$ cat src/rtl/qpu_timing_queue.sv
// ---------------------------------------------------------------------------
// qpu_timing_queue
//
// Purpose:
//   Timestamped event queue between the QPU execution unit (EXU) and the
//   pulse/measurement back-end. Owns the global timeline counter (returned to
//   the EXU as the trigger clock), buffers timestamped events in one FIFO per
//   event lane, and releases each event as a one-cycle pulse once the timeline
//   has reached the event's timestamp.
//
// Ports:
//   clk                 core clock
//   rst_n               asynchronous active-low reset
//   trigger_i_clk_ena   timeline advances while high
//   trigger_i_clk_clr   synchronous timeline clear, also clears overflow flags
//   trigger_o_clk       current timeline value
//   trigger_i_valid     per-lane push strobe
//   trigger_i_data      per-lane {timestamp, payload}, lane k at k*(TW+EW)
//   trigger_o_full      per-lane FIFO full (from counters)
//   trigger_o_overflow  per-lane sticky "push attempted while full"
//   evt_o_valid         per-lane one-cycle release pulse
//   evt_o_data          per-lane released payload (holds between pulses)
//   evt_o_late          per-lane "released entry was overdue" (optional)
//   queue_o_empty       all lanes empty
//
// Optional feature:
//   Define QPU_TIMING_QUEUE_LATE_FLAG_EN to add the evt_o_late output.
// ---------------------------------------------------------------------------
module qpu_timing_queue #(
  parameter int EVENT_NUM   = 4,
  parameter int TIME_WIDTH  = 32,
  parameter int EVENT_WIDTH = 16,
  parameter int FIFO_DEPTH  = 4
) (
  input  logic                                        clk,
  input  logic                                        rst_n,
  input  logic                                        trigger_i_clk_ena,
  input  logic                                        trigger_i_clk_clr,
  output logic [TIME_WIDTH-1:0]                       trigger_o_clk,
  input  logic [EVENT_NUM-1:0]                        trigger_i_valid,
  input  logic [EVENT_NUM*(TIME_WIDTH+EVENT_WIDTH)-1:0] trigger_i_data,
  output logic [EVENT_NUM-1:0]                        trigger_o_full,
  output logic [EVENT_NUM-1:0]                        trigger_o_overflow,
  output logic [EVENT_NUM-1:0]                        evt_o_valid,
  output logic [EVENT_NUM*EVENT_WIDTH-1:0]            evt_o_data,
`ifdef QPU_TIMING_QUEUE_LATE_FLAG_EN
  output logic [EVENT_NUM-1:0]                        evt_o_late,
`endif
  output logic                                        queue_o_empty
);

  localparam int ENTRY_WIDTH = TIME_WIDTH + EVENT_WIDTH;
  localparam int PTR_WIDTH   = $clog2(FIFO_DEPTH);
  localparam int CNT_WIDTH   = PTR_WIDTH + 1;
  localparam logic [CNT_WIDTH-1:0] DEPTH_CNT = CNT_WIDTH'(FIFO_DEPTH);

  logic [TIME_WIDTH-1:0]  timeline_q, timeline_d;

  logic [ENTRY_WIDTH-1:0] mem_q [EVENT_NUM][FIFO_DEPTH];
  logic [ENTRY_WIDTH-1:0] mem_d [EVENT_NUM][FIFO_DEPTH];
  logic [PTR_WIDTH-1:0]   wr_ptr_q [EVENT_NUM];
  logic [PTR_WIDTH-1:0]   wr_ptr_d [EVENT_NUM];
  logic [PTR_WIDTH-1:0]   rd_ptr_q [EVENT_NUM];
  logic [PTR_WIDTH-1:0]   rd_ptr_d [EVENT_NUM];
  logic [CNT_WIDTH-1:0]   count_q  [EVENT_NUM];
  logic [CNT_WIDTH-1:0]   count_d  [EVENT_NUM];

  logic [EVENT_NUM-1:0]   overflow_q, overflow_d;
  logic [EVENT_NUM-1:0]   evt_valid_q, evt_valid_d;
  logic [EVENT_NUM*EVENT_WIDTH-1:0] evt_data_q, evt_data_d;
`ifdef QPU_TIMING_QUEUE_LATE_FLAG_EN
  logic [EVENT_NUM-1:0]   late_q, late_d;
`endif

  logic [EVENT_NUM-1:0]   lane_full;
  logic [EVENT_NUM-1:0]   lane_empty;
  logic [EVENT_NUM-1:0]   lane_due;
  logic [EVENT_NUM-1:0]   lane_push;
  logic [EVENT_NUM-1:0]   lane_pop;
  logic [ENTRY_WIDTH-1:0] head_entry [EVENT_NUM];
  logic [TIME_WIDTH-1:0]  head_ts    [EVENT_NUM];
  logic [TIME_WIDTH-1:0]  head_age   [EVENT_NUM];

  // Timeline: clear beats enable; free-running wrap at 2^TIME_WIDTH.
  always_comb begin
    timeline_d = timeline_q;
    if (trigger_i_clk_clr) begin
      timeline_d = '0;
    end else if (trigger_i_clk_ena) begin
      timeline_d = timeline_q + TIME_WIDTH'(1);
    end
  end

  // Per-lane status. "Due" looks at the sign of (timeline - head_ts) so that
  // a timestamp just past a timeline wrap is still treated as in the future.
  always_comb begin
    for (int k = 0; k < EVENT_NUM; k++) begin
      lane_full[k]  = (count_q[k] == DEPTH_CNT);
      lane_empty[k] = (count_q[k] == '0);
      head_entry[k] = mem_q[k][rd_ptr_q[k]];
      head_ts[k]    = head_entry[k][ENTRY_WIDTH-1:EVENT_WIDTH];
      head_age[k]   = timeline_q - head_ts[k];
      lane_due[k]   = ~head_age[k][TIME_WIDTH-1];
      lane_push[k]  = trigger_i_valid[k] & ~lane_full[k];
      lane_pop[k]   = ~lane_empty[k] & lane_due[k];
    end
  end

  // FIFO bookkeeping and release stage. Full is the pre-edge value, so a
  // push into a full lane is dropped even if that lane pops this cycle.
  always_comb begin
    mem_d       = mem_q;
    overflow_d  = overflow_q;
    evt_valid_d = '0;
    evt_data_d  = evt_data_q;
`ifdef QPU_TIMING_QUEUE_LATE_FLAG_EN
    late_d      = '0;
`endif
    for (int k = 0; k < EVENT_NUM; k++) begin
      wr_ptr_d[k] = wr_ptr_q[k];
      rd_ptr_d[k] = rd_ptr_q[k];
      count_d[k]  = count_q[k];

      if (lane_push[k]) begin
        mem_d[k][wr_ptr_q[k]] = trigger_i_data[k*ENTRY_WIDTH +: ENTRY_WIDTH];
        wr_ptr_d[k]           = wr_ptr_q[k] + PTR_WIDTH'(1);
      end

      if (lane_pop[k]) begin
        rd_ptr_d[k]                            = rd_ptr_q[k] + PTR_WIDTH'(1);
        evt_valid_d[k]                         = 1'b1;
        evt_data_d[k*EVENT_WIDTH +: EVENT_WIDTH] = head_entry[k][EVENT_WIDTH-1:0];
`ifdef QPU_TIMING_QUEUE_LATE_FLAG_EN
        late_d[k]                              = (head_ts[k] != timeline_q);
`endif
      end

      case ({lane_push[k], lane_pop[k]})
        2'b10:   count_d[k] = count_q[k] + CNT_WIDTH'(1);
        2'b01:   count_d[k] = count_q[k] - CNT_WIDTH'(1);
        default: count_d[k] = count_q[k];
      endcase

      // Clear wins over a same-cycle overflow so the EXU gets a clean slate.
      if (trigger_i_clk_clr) begin
        overflow_d[k] = 1'b0;
      end else if (trigger_i_valid[k] & lane_full[k]) begin
        overflow_d[k] = 1'b1;
      end
    end
  end

  // State registers. Storage is reset too so no X ever reaches evt_o_data.
  always_ff @(posedge clk or negedge rst_n) begin
    if (!rst_n) begin
      timeline_q  <= '0;
      overflow_q  <= '0;
      evt_valid_q <= '0;
      evt_data_q  <= '0;
`ifdef QPU_TIMING_QUEUE_LATE_FLAG_EN
      late_q      <= '0;
`endif
      for (int k = 0; k < EVENT_NUM; k++) begin
        wr_ptr_q[k] <= '0;
        rd_ptr_q[k] <= '0;
        count_q[k]  <= '0;
        for (int e = 0; e < FIFO_DEPTH; e++) begin
          mem_q[k][e] <= '0;
        end
      end
    end else begin
      timeline_q  <= timeline_d;
      overflow_q  <= overflow_d;
      evt_valid_q <= evt_valid_d;
      evt_data_q  <= evt_data_d;
`ifdef QPU_TIMING_QUEUE_LATE_FLAG_EN
      late_q      <= late_d;
`endif
      for (int k = 0; k < EVENT_NUM; k++) begin
        wr_ptr_q[k] <= wr_ptr_d[k];
        rd_ptr_q[k] <= rd_ptr_d[k];
        count_q[k]  <= count_d[k];
        for (int e = 0; e < FIFO_DEPTH; e++) begin
          mem_q[k][e] <= mem_d[k][e];
        end
      end
    end
  end

  assign trigger_o_clk      = timeline_q;
  assign trigger_o_full     = lane_full;
  assign trigger_o_overflow = overflow_q;
  assign evt_o_valid        = evt_valid_q;
  assign evt_o_data         = evt_data_q;
  assign queue_o_empty      = &lane_empty;
`ifdef QPU_TIMING_QUEUE_LATE_FLAG_EN
  assign evt_o_late         = late_q;
`endif

endmodule
$ cat config.mk
export PLATFORM = asap7
export DESIGN_NAME = qpu_timing_queue
export DESIGN_NICKNAME = d
export VERILOG_FILES = /design/src/rtl/qpu_timing_queue.sv
export SDC_FILE = /design/constraint.sdc
export NUM_CORES = 1
export LEC_CHECK = 0
export BUFFER_PORTS_ARGS = -buffer_cell BUFx3_ASAP7_75t_R
export CAP_MARGIN = 0
export CELL_PAD_IN_SITES_DETAIL_PLACEMENT = 0
export CELL_PAD_IN_SITES_GLOBAL_PLACEMENT = 1
export CORE_ASPECT_RATIO = 1.25
export CORE_MARGIN = 2
export CORE_UTILIZATION = 45
export CORNER = WC
export DETAILED_ROUTE_END_ITERATION = 10
export PLACE_DENSITY = 0.86
export SLEW_MARGIN = 10
export SYNTH_ARGS = -nofsm -noshare
export SYNTH_HDL_FRONTEND = slang
export SYNTH_SLANG_ARGS = --single-unit
$ cat constraint.sdc
# times in ps, capacitances in fF
create_clock -name clk -period 1214 [get_ports clk]
set_clock_uncertainty 15 [all_clocks]
set_input_delay 182.1 -clock clk [delete_from_list [all_inputs] [get_ports clk]]
set_output_delay 182.1 -clock clk [all_outputs]
set_load 1 [all_outputs]
==> flow_summary.json, run 1 <==
{
  "status": "finished, final reports clean",
  "hold_slack_ps": 50.0,
  "cts.clk_slew.worst_paths_ps": 23,
  "htreeDepth": 2,
  "die_width_microns": 39.2,
  "vias": 47200,
  "cts_tree": "built",
  "start_kind": "flop",
  "postCtsSetupRepairBufs": 0,
  "initial_core_util_pct": 45.3,
  "yosys_warnings": 1,
  "maxCapViolations": 0,
  "reg2reg_depth": 13,
  "gr-usage-m3_pct": 19.9,
  "grt_use_m4_pct": 3.48,
  "timing.rr.end": "rd_ptr_q[0]",
  "place_congestion": 0.564,
  "hpwl_mm": 10.9,
  "grt_pass1_vias": 42600,
  "clock.fmax_mhz": 993,
  "synth.avg_cell_area_sq_um": 0.142,
  "rows": 162,
  "hold_class": "input pin to asynchronous set/reset pin",
  "ir_drop_v": 0.00240,
  "hold_viol_final": 0,
  "syn_to_final_growth_pct": 12.7,
  "multi_input_area_sq_um": 307,
  "fin_area_sq_um": 785,
  "instances_no_fill": 6340,
  "finalSetupTns_ps": 0,
  "syn_inst": 4896,
  "wl_per_cell_microns": 2.55,
  "finalWirelength_mm": 16.2,
  "pin_count": 309,
  "antenna_left": 0,
  "tightest_slew_ps": 282,
  "synth-seq-cells": 900,
  "arrival_ps": 1090,
  "cp-end-kind": "flop",
  "critical_path.max_fanout": 54,
  "power_density_nw_per_um2": 5040,
  "numCtsBuffers": 50,
  "antenna_cells": 0,
  "top_usage_layer": "M2",
  "worstReg2RegStart": "rd_ptr_q[0]",
  "critPathBufInv": 2,
  "clk_latency_ps": 128,
  "synth_ff_type": "DFFASRHQNx1",
  "grt-ovfl-total": 0,
  "drv_slew": 0,
  "cp.required_ps": 1297,
  "grt_max_degree": 113,
  "min_period_ps": 1007,
  "synthesis.area_sq_um": 696,
  "finalSetupViolCount": 0,
  "path_cells": "BUFx6f -> BUFx24 -> NAND2x1 -> OA211x2 -> OR3x1 -> AO221x1 -> OR3x1 -> OR5x1 -> OR5x1 -> OA21x2 -> XNOR2x1 -> NOR2x2 -> XNOR2x2",
  "core_area_sq_um": 1540,
  "regArea_sq_um": 341,
  "clockBufferDepth": 3,
  "dr.pass1.iters": 5,
  "drive_gt1_share_pct": 21.4,
  "drc": 0,
  "clockRootBuffer": "BUFx16f",
  "fin_nets": 6093,
  "vias_per_cell": 7.44,
  "critPathSlowestCell": "DFFASRHQNx1",
  "p_leak_nw": 7030,
  "synth-async-reset-ratio_pct": 100,
  "min_period_over_period_pct": 83.0,
  "die-area_sq_um": 1880,
  "critPathMaxStageDelay_ps": 104,
  "path_class": "flop to flop",
  "crit_family": "simple AND/OR/NAND/NOR gates",
  "dp.cells": 6242,
  "postCtsHoldBufs": 0,
  "post_cts_resized": 0,
  "numClockSinks": 900,
  "slew_headroom_pct": 11.8,
  "rsz0062_at_grt": "false",
  "m2_usage_pct": 24.1,
  "postPlaceCellArea_sq_um": 755,
  "ys_types": 45,
  "fill_cells": 7793,
  "seq_area_frac_synth_pct": 49.0,
  "drtIter0Drc": 1402,
  "grt_first_pass_wirelength_mm": 24.5,
  "grtUsageTotal_pct": 10.1,
  "portBuffers": 308,
  "reg2reg_slack_ps": 207,
  "die_y_microns": 48.0
}
[worst register-to-register path: cells and delay by family (launching register included)]
family | cells | stage delay (ps)
AO/OA/AOI/OAI | 3 | 175
AND/OR/NAND/NOR | 6 | 368
flip-flops | 1 | 104
buffers and inverters | 2 | 155
XOR/XNOR | 2 | 163
[cells in the final DEF (no fill, tap or decap), types with 15 or more instances in the layout]
cell type and count:
XNOR2x2 69, OAI21x1 70, INVx1 465, DFFASRHQNx1 900, MAJx2 26, OR3x1 101
BUFx5 20, OR2x2 62, BUFx24 49, NAND2x1 380, OA21x2 121, NOR2x1 748
AO21x1 838, BUFx3 325, OA211x2 337, AND2x2 111, NOR3x1 19, OR4x1 76
AOI21x1 31, TIEHIx1 900, BUFx2 57, AND4x1 15, OR5x1 19, AND3x1 54
[worst max path at each step]
stage	start	to	slack, ps	depth (start not counted)
6_report	rd_ptr_q[0]	rd_ptr_q[0]	207	13
4_1_cts	rd_ptr_q[0]	rd_ptr_q[0]	240	12
2_1_floorplan	rd_ptr_q[7]	count_q[10]	426	13
5_1_grt	rd_ptr_q[0]	rd_ptr_q[0]	186	13
3_3_place_gp	rd_ptr_q[0]	rd_ptr_q[0]	244	12
3_5_place_dp	rd_ptr_q[0]	rd_ptr_q[0]	239	12
[synth_stat cells (all sizes together) (2+ instances only)]
| cell type | n | area share (%) |
|---|---|---|
| DFFASRHQN | 900 | 49 |
| AO21 | 838 | 11 |
| NOR2 | 750 | 9.4 |
| INV | 473 | 3.0 |
| NAND2 | 380 | 4.8 |
| BUF | 363 | 4.0 |
| OA211 | 337 | 5.6 |
| OA21 | 121 | 1.8 |
| AND2 | 111 | 1.4 |
| OR3 | 101 | 1.3 |
| OR4 | 76 | 1.1 |
| XNOR2 | 74 | 1.7 |
| OAI21 | 70 | 1.2 |
| OR2 | 62 | 0.78 |
| AND3 | 54 | 0.68 |
| AOI21 | 31 | 0.52 |
| MAJ | 26 | 0.49 |
| NOR3 | 19 | 0.44 |
| OR5 | 19 | 0.32 |
| AND4 | 15 | 0.22 |
| AO221 | 11 | 0.23 |
| AO22 | 10 | 0.19 |
| AO211 | 8 | 0.27 |
| NAND3 | 6 | 0.14 |
| OA22 | 6 | 0.13 |
| AOI211 | 5 | 0.13 |
| OA33 | 5 | 0.10 |
| AND5 | 4 | 0.067 |
| OAI22 | 4 | 0.084 |
| AOI22 | 3 | 0.063 |
| OA31 | 3 | 0.094 |
| XOR2 | 3 | 0.069 |
| AOI221 | 2 | 0.059 |
| OA221 | 2 | 0.067 |
[power by group]
| part | switching (W) | internal (W) | total, W |
|---|---|---|---|
| logic | 0.000912 | 0.000997 | 0.00191 |
| clock network | 0.000245 | 0.000384 | 0.000630 |
| registers | 0.000243 | 0.00117 | 0.00141 |
[layout make-up]
class                           instances  share of cell area [%]
Sequential cell                       900                    43.5
Timing Repair Buffer                  409                    4.73
Multi-Input combinational cell       3159                    39.1
Tap cell                              406                    1.51
Clock buffer                           76                    3.35
Clock inverter                         17                   0.190
Inverter                              473                    2.65
Tie cell                              900                    5.02
[per-layer routing]
metal / vias to the layer above / routed length [microns]
M4: 242 / 2010
M6: 0 / 0
M7: - / 0
M3: 2664 / 7720
M2: 26900 / 5920
M1: 17300 / -
M5: 0 / 534
[through the flow]
step | util [%] | power (W) | setup WS, ps
after global routing | 51.1 | 0.00411 | 186
final | 51.1 | 0.00396 | 207
after floorplan | - | 0.00309 | 426
after CTS | 51.0 | 0.00395 | 240
after global placement | 49.2 | 0.00330 | 244
after detailed placement | 49.2 | 0.00332 | 239
[registers in the layout, indices dropped and copies added (netlist names)]
register            count
rd_ptr_q                8
wr_ptr_q                8
evt_o_valid             4
mem_q                 768
count_q                12
trigger_o_overflow      4
trigger_o_clk          32
evt_o_data             64
[cells by family (layout without fill, tap and decap cells)]
| family | after synthesis | in the layout | synth area share (%) |
|---|---|---|---|
| AOI/OAI and AO/OA | 1459 | 1459 | 21.1 |
| xor gates and xnor gates | 77 | 77 | 1.78 |
| DFF | 900 | 900 | 49.0 |
| other | 1 | 900 | 0.00628 |
| adders and majority gates | 26 | 26 | 0.490 |
| buffers and inverters | 836 | 975 | 6.95 |
| and+or+nand+nor | 1597 | 1597 | 20.6 |
Power figures use the tool's default switching activity.
==> run 2, diff against run 1 <==
ABC_AREA = 1   (was default)
clock period = 1030 ps   (was 1214 ps; I/O delays follow)
==> flow_summary.json, run 2 <==
{
  "die_width_microns": 42.3,
  "switching_share_pct": 42.4,
  "fin_nets": 7392,
  "hold_viol_final": 0,
  "synth_ff_type": "DFFASRHQNx1",
  "grt-ovfl-total": 0,
  "postCtsSetupRepairBufs": 0,
  "largest_reg_flops": 768,
  "ys_types": 41,
  "synth-async-reset-ratio_pct": 100,
  "reg2reg_depth": 16,
  "path_cells": "BUFx5 -> NAND2x1 -> INVx1 -> NOR2x1 -> OAI21x1 -> NAND2x1 -> NOR2x1 -> NAND2x2 -> NOR2x1 -> AND2x2 -> OAI21x1 -> NAND3x1 -> AOI21x1 -> BUFx2 -> NOR2x1 -> AO21x1",
  "cts.clk_slew.worst_paths_ps": 23,
  "synth.top_cell.area_share_pct": 41.4,
  "yosys_warnings": 1,
  "drtIter0Drc": 1240,
  "arrival_ps": 1011,
  "rows": 176,
  "p_total_w": 0.00547,
  "power_density_nw_per_um2": 6050,
  "slew_headroom_pct": 10.5,
  "critical_path.max_fanout": 69,
  "yosysTopAreaCell": "DFFASRHQNx1",
  "finalSetupViolCount": 0,
  "core_area_sq_um": 1820,
  "clk_latency_ps": 130,
  "hpwl_mm": 13.7,
  "drc": 0,
  "drv_slew": 0,
  "vias_per_cell": 7.38,
  "wl_per_cell_microns": 2.58,
  "dr_wl_m3_mm": 10.1,
  "regMostFlops": "mem_q",
  "vias": 56700,
  "reg2reg_slack_ps": 119,
  "synth.avg_cell_area_sq_um": 0.133,
  "worstReg2RegStart": "rd_ptr_q[5]",
  "cpMostUsedCell": "NOR2x1",
  "htreeDepth": 2,
  "critPathSlowestCell": "DFFASRHQNx1",
  "antenna_left": 0,
  "syn_inst": 6212,
  "ir_drop_v": 0.00348,
  "clkPwrFrac_pct": 13.8,
  "layout.cells.most_common_list": "NOR2x1, AO21x1, DFFASRHQNx1, TIEHIx1, OAI21x1",
  "drive_gt1_share_pct": 12.3,
  "grt_first_pass_wirelength_mm": 29.7,
  "hold_class": "input pin to asynchronous set/reset pin",
  "utilization_pct": 49.8,
  "cp-end-kind": "flop",
  "clockRootBuffer": "BUFx16f",
  "synth_most_common_cell": "NOR2x1",
  "finalWirelength_mm": 19.8,
  "dr.pass1.iters": 4,
  "post_cts_resized": 0,
  "cts_tree": "built",
  "min_period_ps": 911,
  "wl_m2_mm": 6.76,
  "status": "finished, final reports clean",
  "die_y_microns": 51.9,
  "path_class": "flop to flop",
  "place_congestion": 0.575,
  "internal_power_w": 0.00314,
  "grt_max_degree": 87,
  "layout_commonest_cell": "NOR2x1",
  "clockBufferDepth": 3,
  "grtUsageTotal_pct": 10.7,
  "critPathMaxStageDelay_ps": 115,
  "min_period_over_period_pct": 88.4,
  "startpoint": "rd_ptr_q[5]",
  "portBuffers": 308,
  "synth-seq-cells": 900,
  "clock.fmax_mhz": 1100,
  "initial_core_util_pct": 45.4,
  "p_leak_nw": 8140,
  "regArea_sq_um": 341,
  "antenna_cells": 0,
  "pin_count": 309,
  "die-area_sq_um": 2190,
  "tightest_slew_ps": 286,
  "synth.area.top_cells": "DFFASRHQNx1, NOR2x1, AO21x1, OAI21x1, NAND2x1",
  "rsz0062_at_grt": "false",
  "synthesis.area_sq_um": 825,
  "power_frac_comb_pct": 54.8,
  "finalSetupTns_ps": 0,
  "numClockSinks": 900,
  "synthTopCellsByCount": "NOR2x1, AO21x1, DFFASRHQNx1",
  "timing.rr.end": "evt_o_data[31]",
  "postCtsHoldBufs": 1,
  "cp.required_ps": 1130,
  "multi_input_area_sq_um": 417,
  "p_seq_share_pct": 31.4,
  "start_kind": "flop",
  "p_sw_w": 0.00232,
  "wl_m4_mm": 2.21,
  "seq_area_frac_synth_pct": 41.4,
  "grt_pass1_vias": 51700,
  "crit_end": "evt_o_data[31]",
  "fill_cells": 9389,
  "maxCapViolations": 0,
  "numCtsBuffers": 52,
  "syn_to_final_growth_pct": 9.70
}
## run 2: worst min-delay path by stage
stage                          end  slack [ps]  cells after the start
global route            mem_q[250]          22                      2
CTS                     mem_q[250]          16                      2
finish                  mem_q[250]          33                      2
floorplan           evt_o_data[37]          64                      1
detailed placement  evt_o_data[50]          68                      1
global placement     evt_o_data[0]          67                      1
## run 2: final cells by class
type                       instances  area share, %
clock buffer                      81           2.98
clock inverter                    15          0.147
inverter                         580           2.89
multi-input combinational       4310           46.1
sequential                       900           37.7
tap                              441           1.42
tie                              900           4.35
timing repair buffer             448           4.44
## run 2: routing by layer
layer	up-vias	GRT usage (%)	share of wire (%)
M5	0	2.66	3.9
M2	32100	23.4	34
M7	-	0	0
M1	21100	-	-
M4	308	3.01	11
M6	0	0	0
M3	3169	22.9	51
## run 2: kinds of logic (layout without fill, tap and decap cells)
| kind of cell | count (synthesis) | after routing | share of synthesized area (%) |
|---|---|---|---|
| AO/OA/AOI/OAI | 2205 | 2205 | 27.6 |
| AND/OR/NAND/NOR | 2069 | 2069 | 22.3 |
| buffers and inverters | 1001 | 1124 | 8.10 |
| adder cells (fa/ha/maj) | 9 | 9 | 0.143 |
| XOR/XNOR | 27 | 27 | 0.530 |
| other | 1 | 900 | 0.00530 |
| flip-flops | 900 | 900 | 41.4 |
## run 2: power groups by stage
stage / sequential, W / clock [W] / combinational [W]
finish: 0.00172 / 0.000754 / 0.00300
global route: 0.00175 / 0.000786 / 0.00316
CTS: 0.00172 / 0.000761 / 0.00300
detailed placement: 0.00173 / 0 / 0.00299
global placement: 0.00173 / 0 / 0.00295
floorplan: 0.00168 / 0 / 0.00280
## run 2: stage by stage
step	cell area [sq um]	cells	worst slack [ps]	hold WS (ps)
global route	905	7675	76.8	22.1
detailed placement	876	7577	124	67.8
floorplan	864	7111	373	63.7
global placement	876	7577	130	67.1
finish	905	7675	119	33.0
CTS	904	7674	121	15.7
## run 2: worst max-delay path: cells and delay by family, from the launching register on
family / cells / cell delay (ps)
and+or+nand+nor: 9 / 362
AOI/OAI and AO/OA: 4 / 118
buffers and inverters: 3 / 220
DFF: 1 / 115
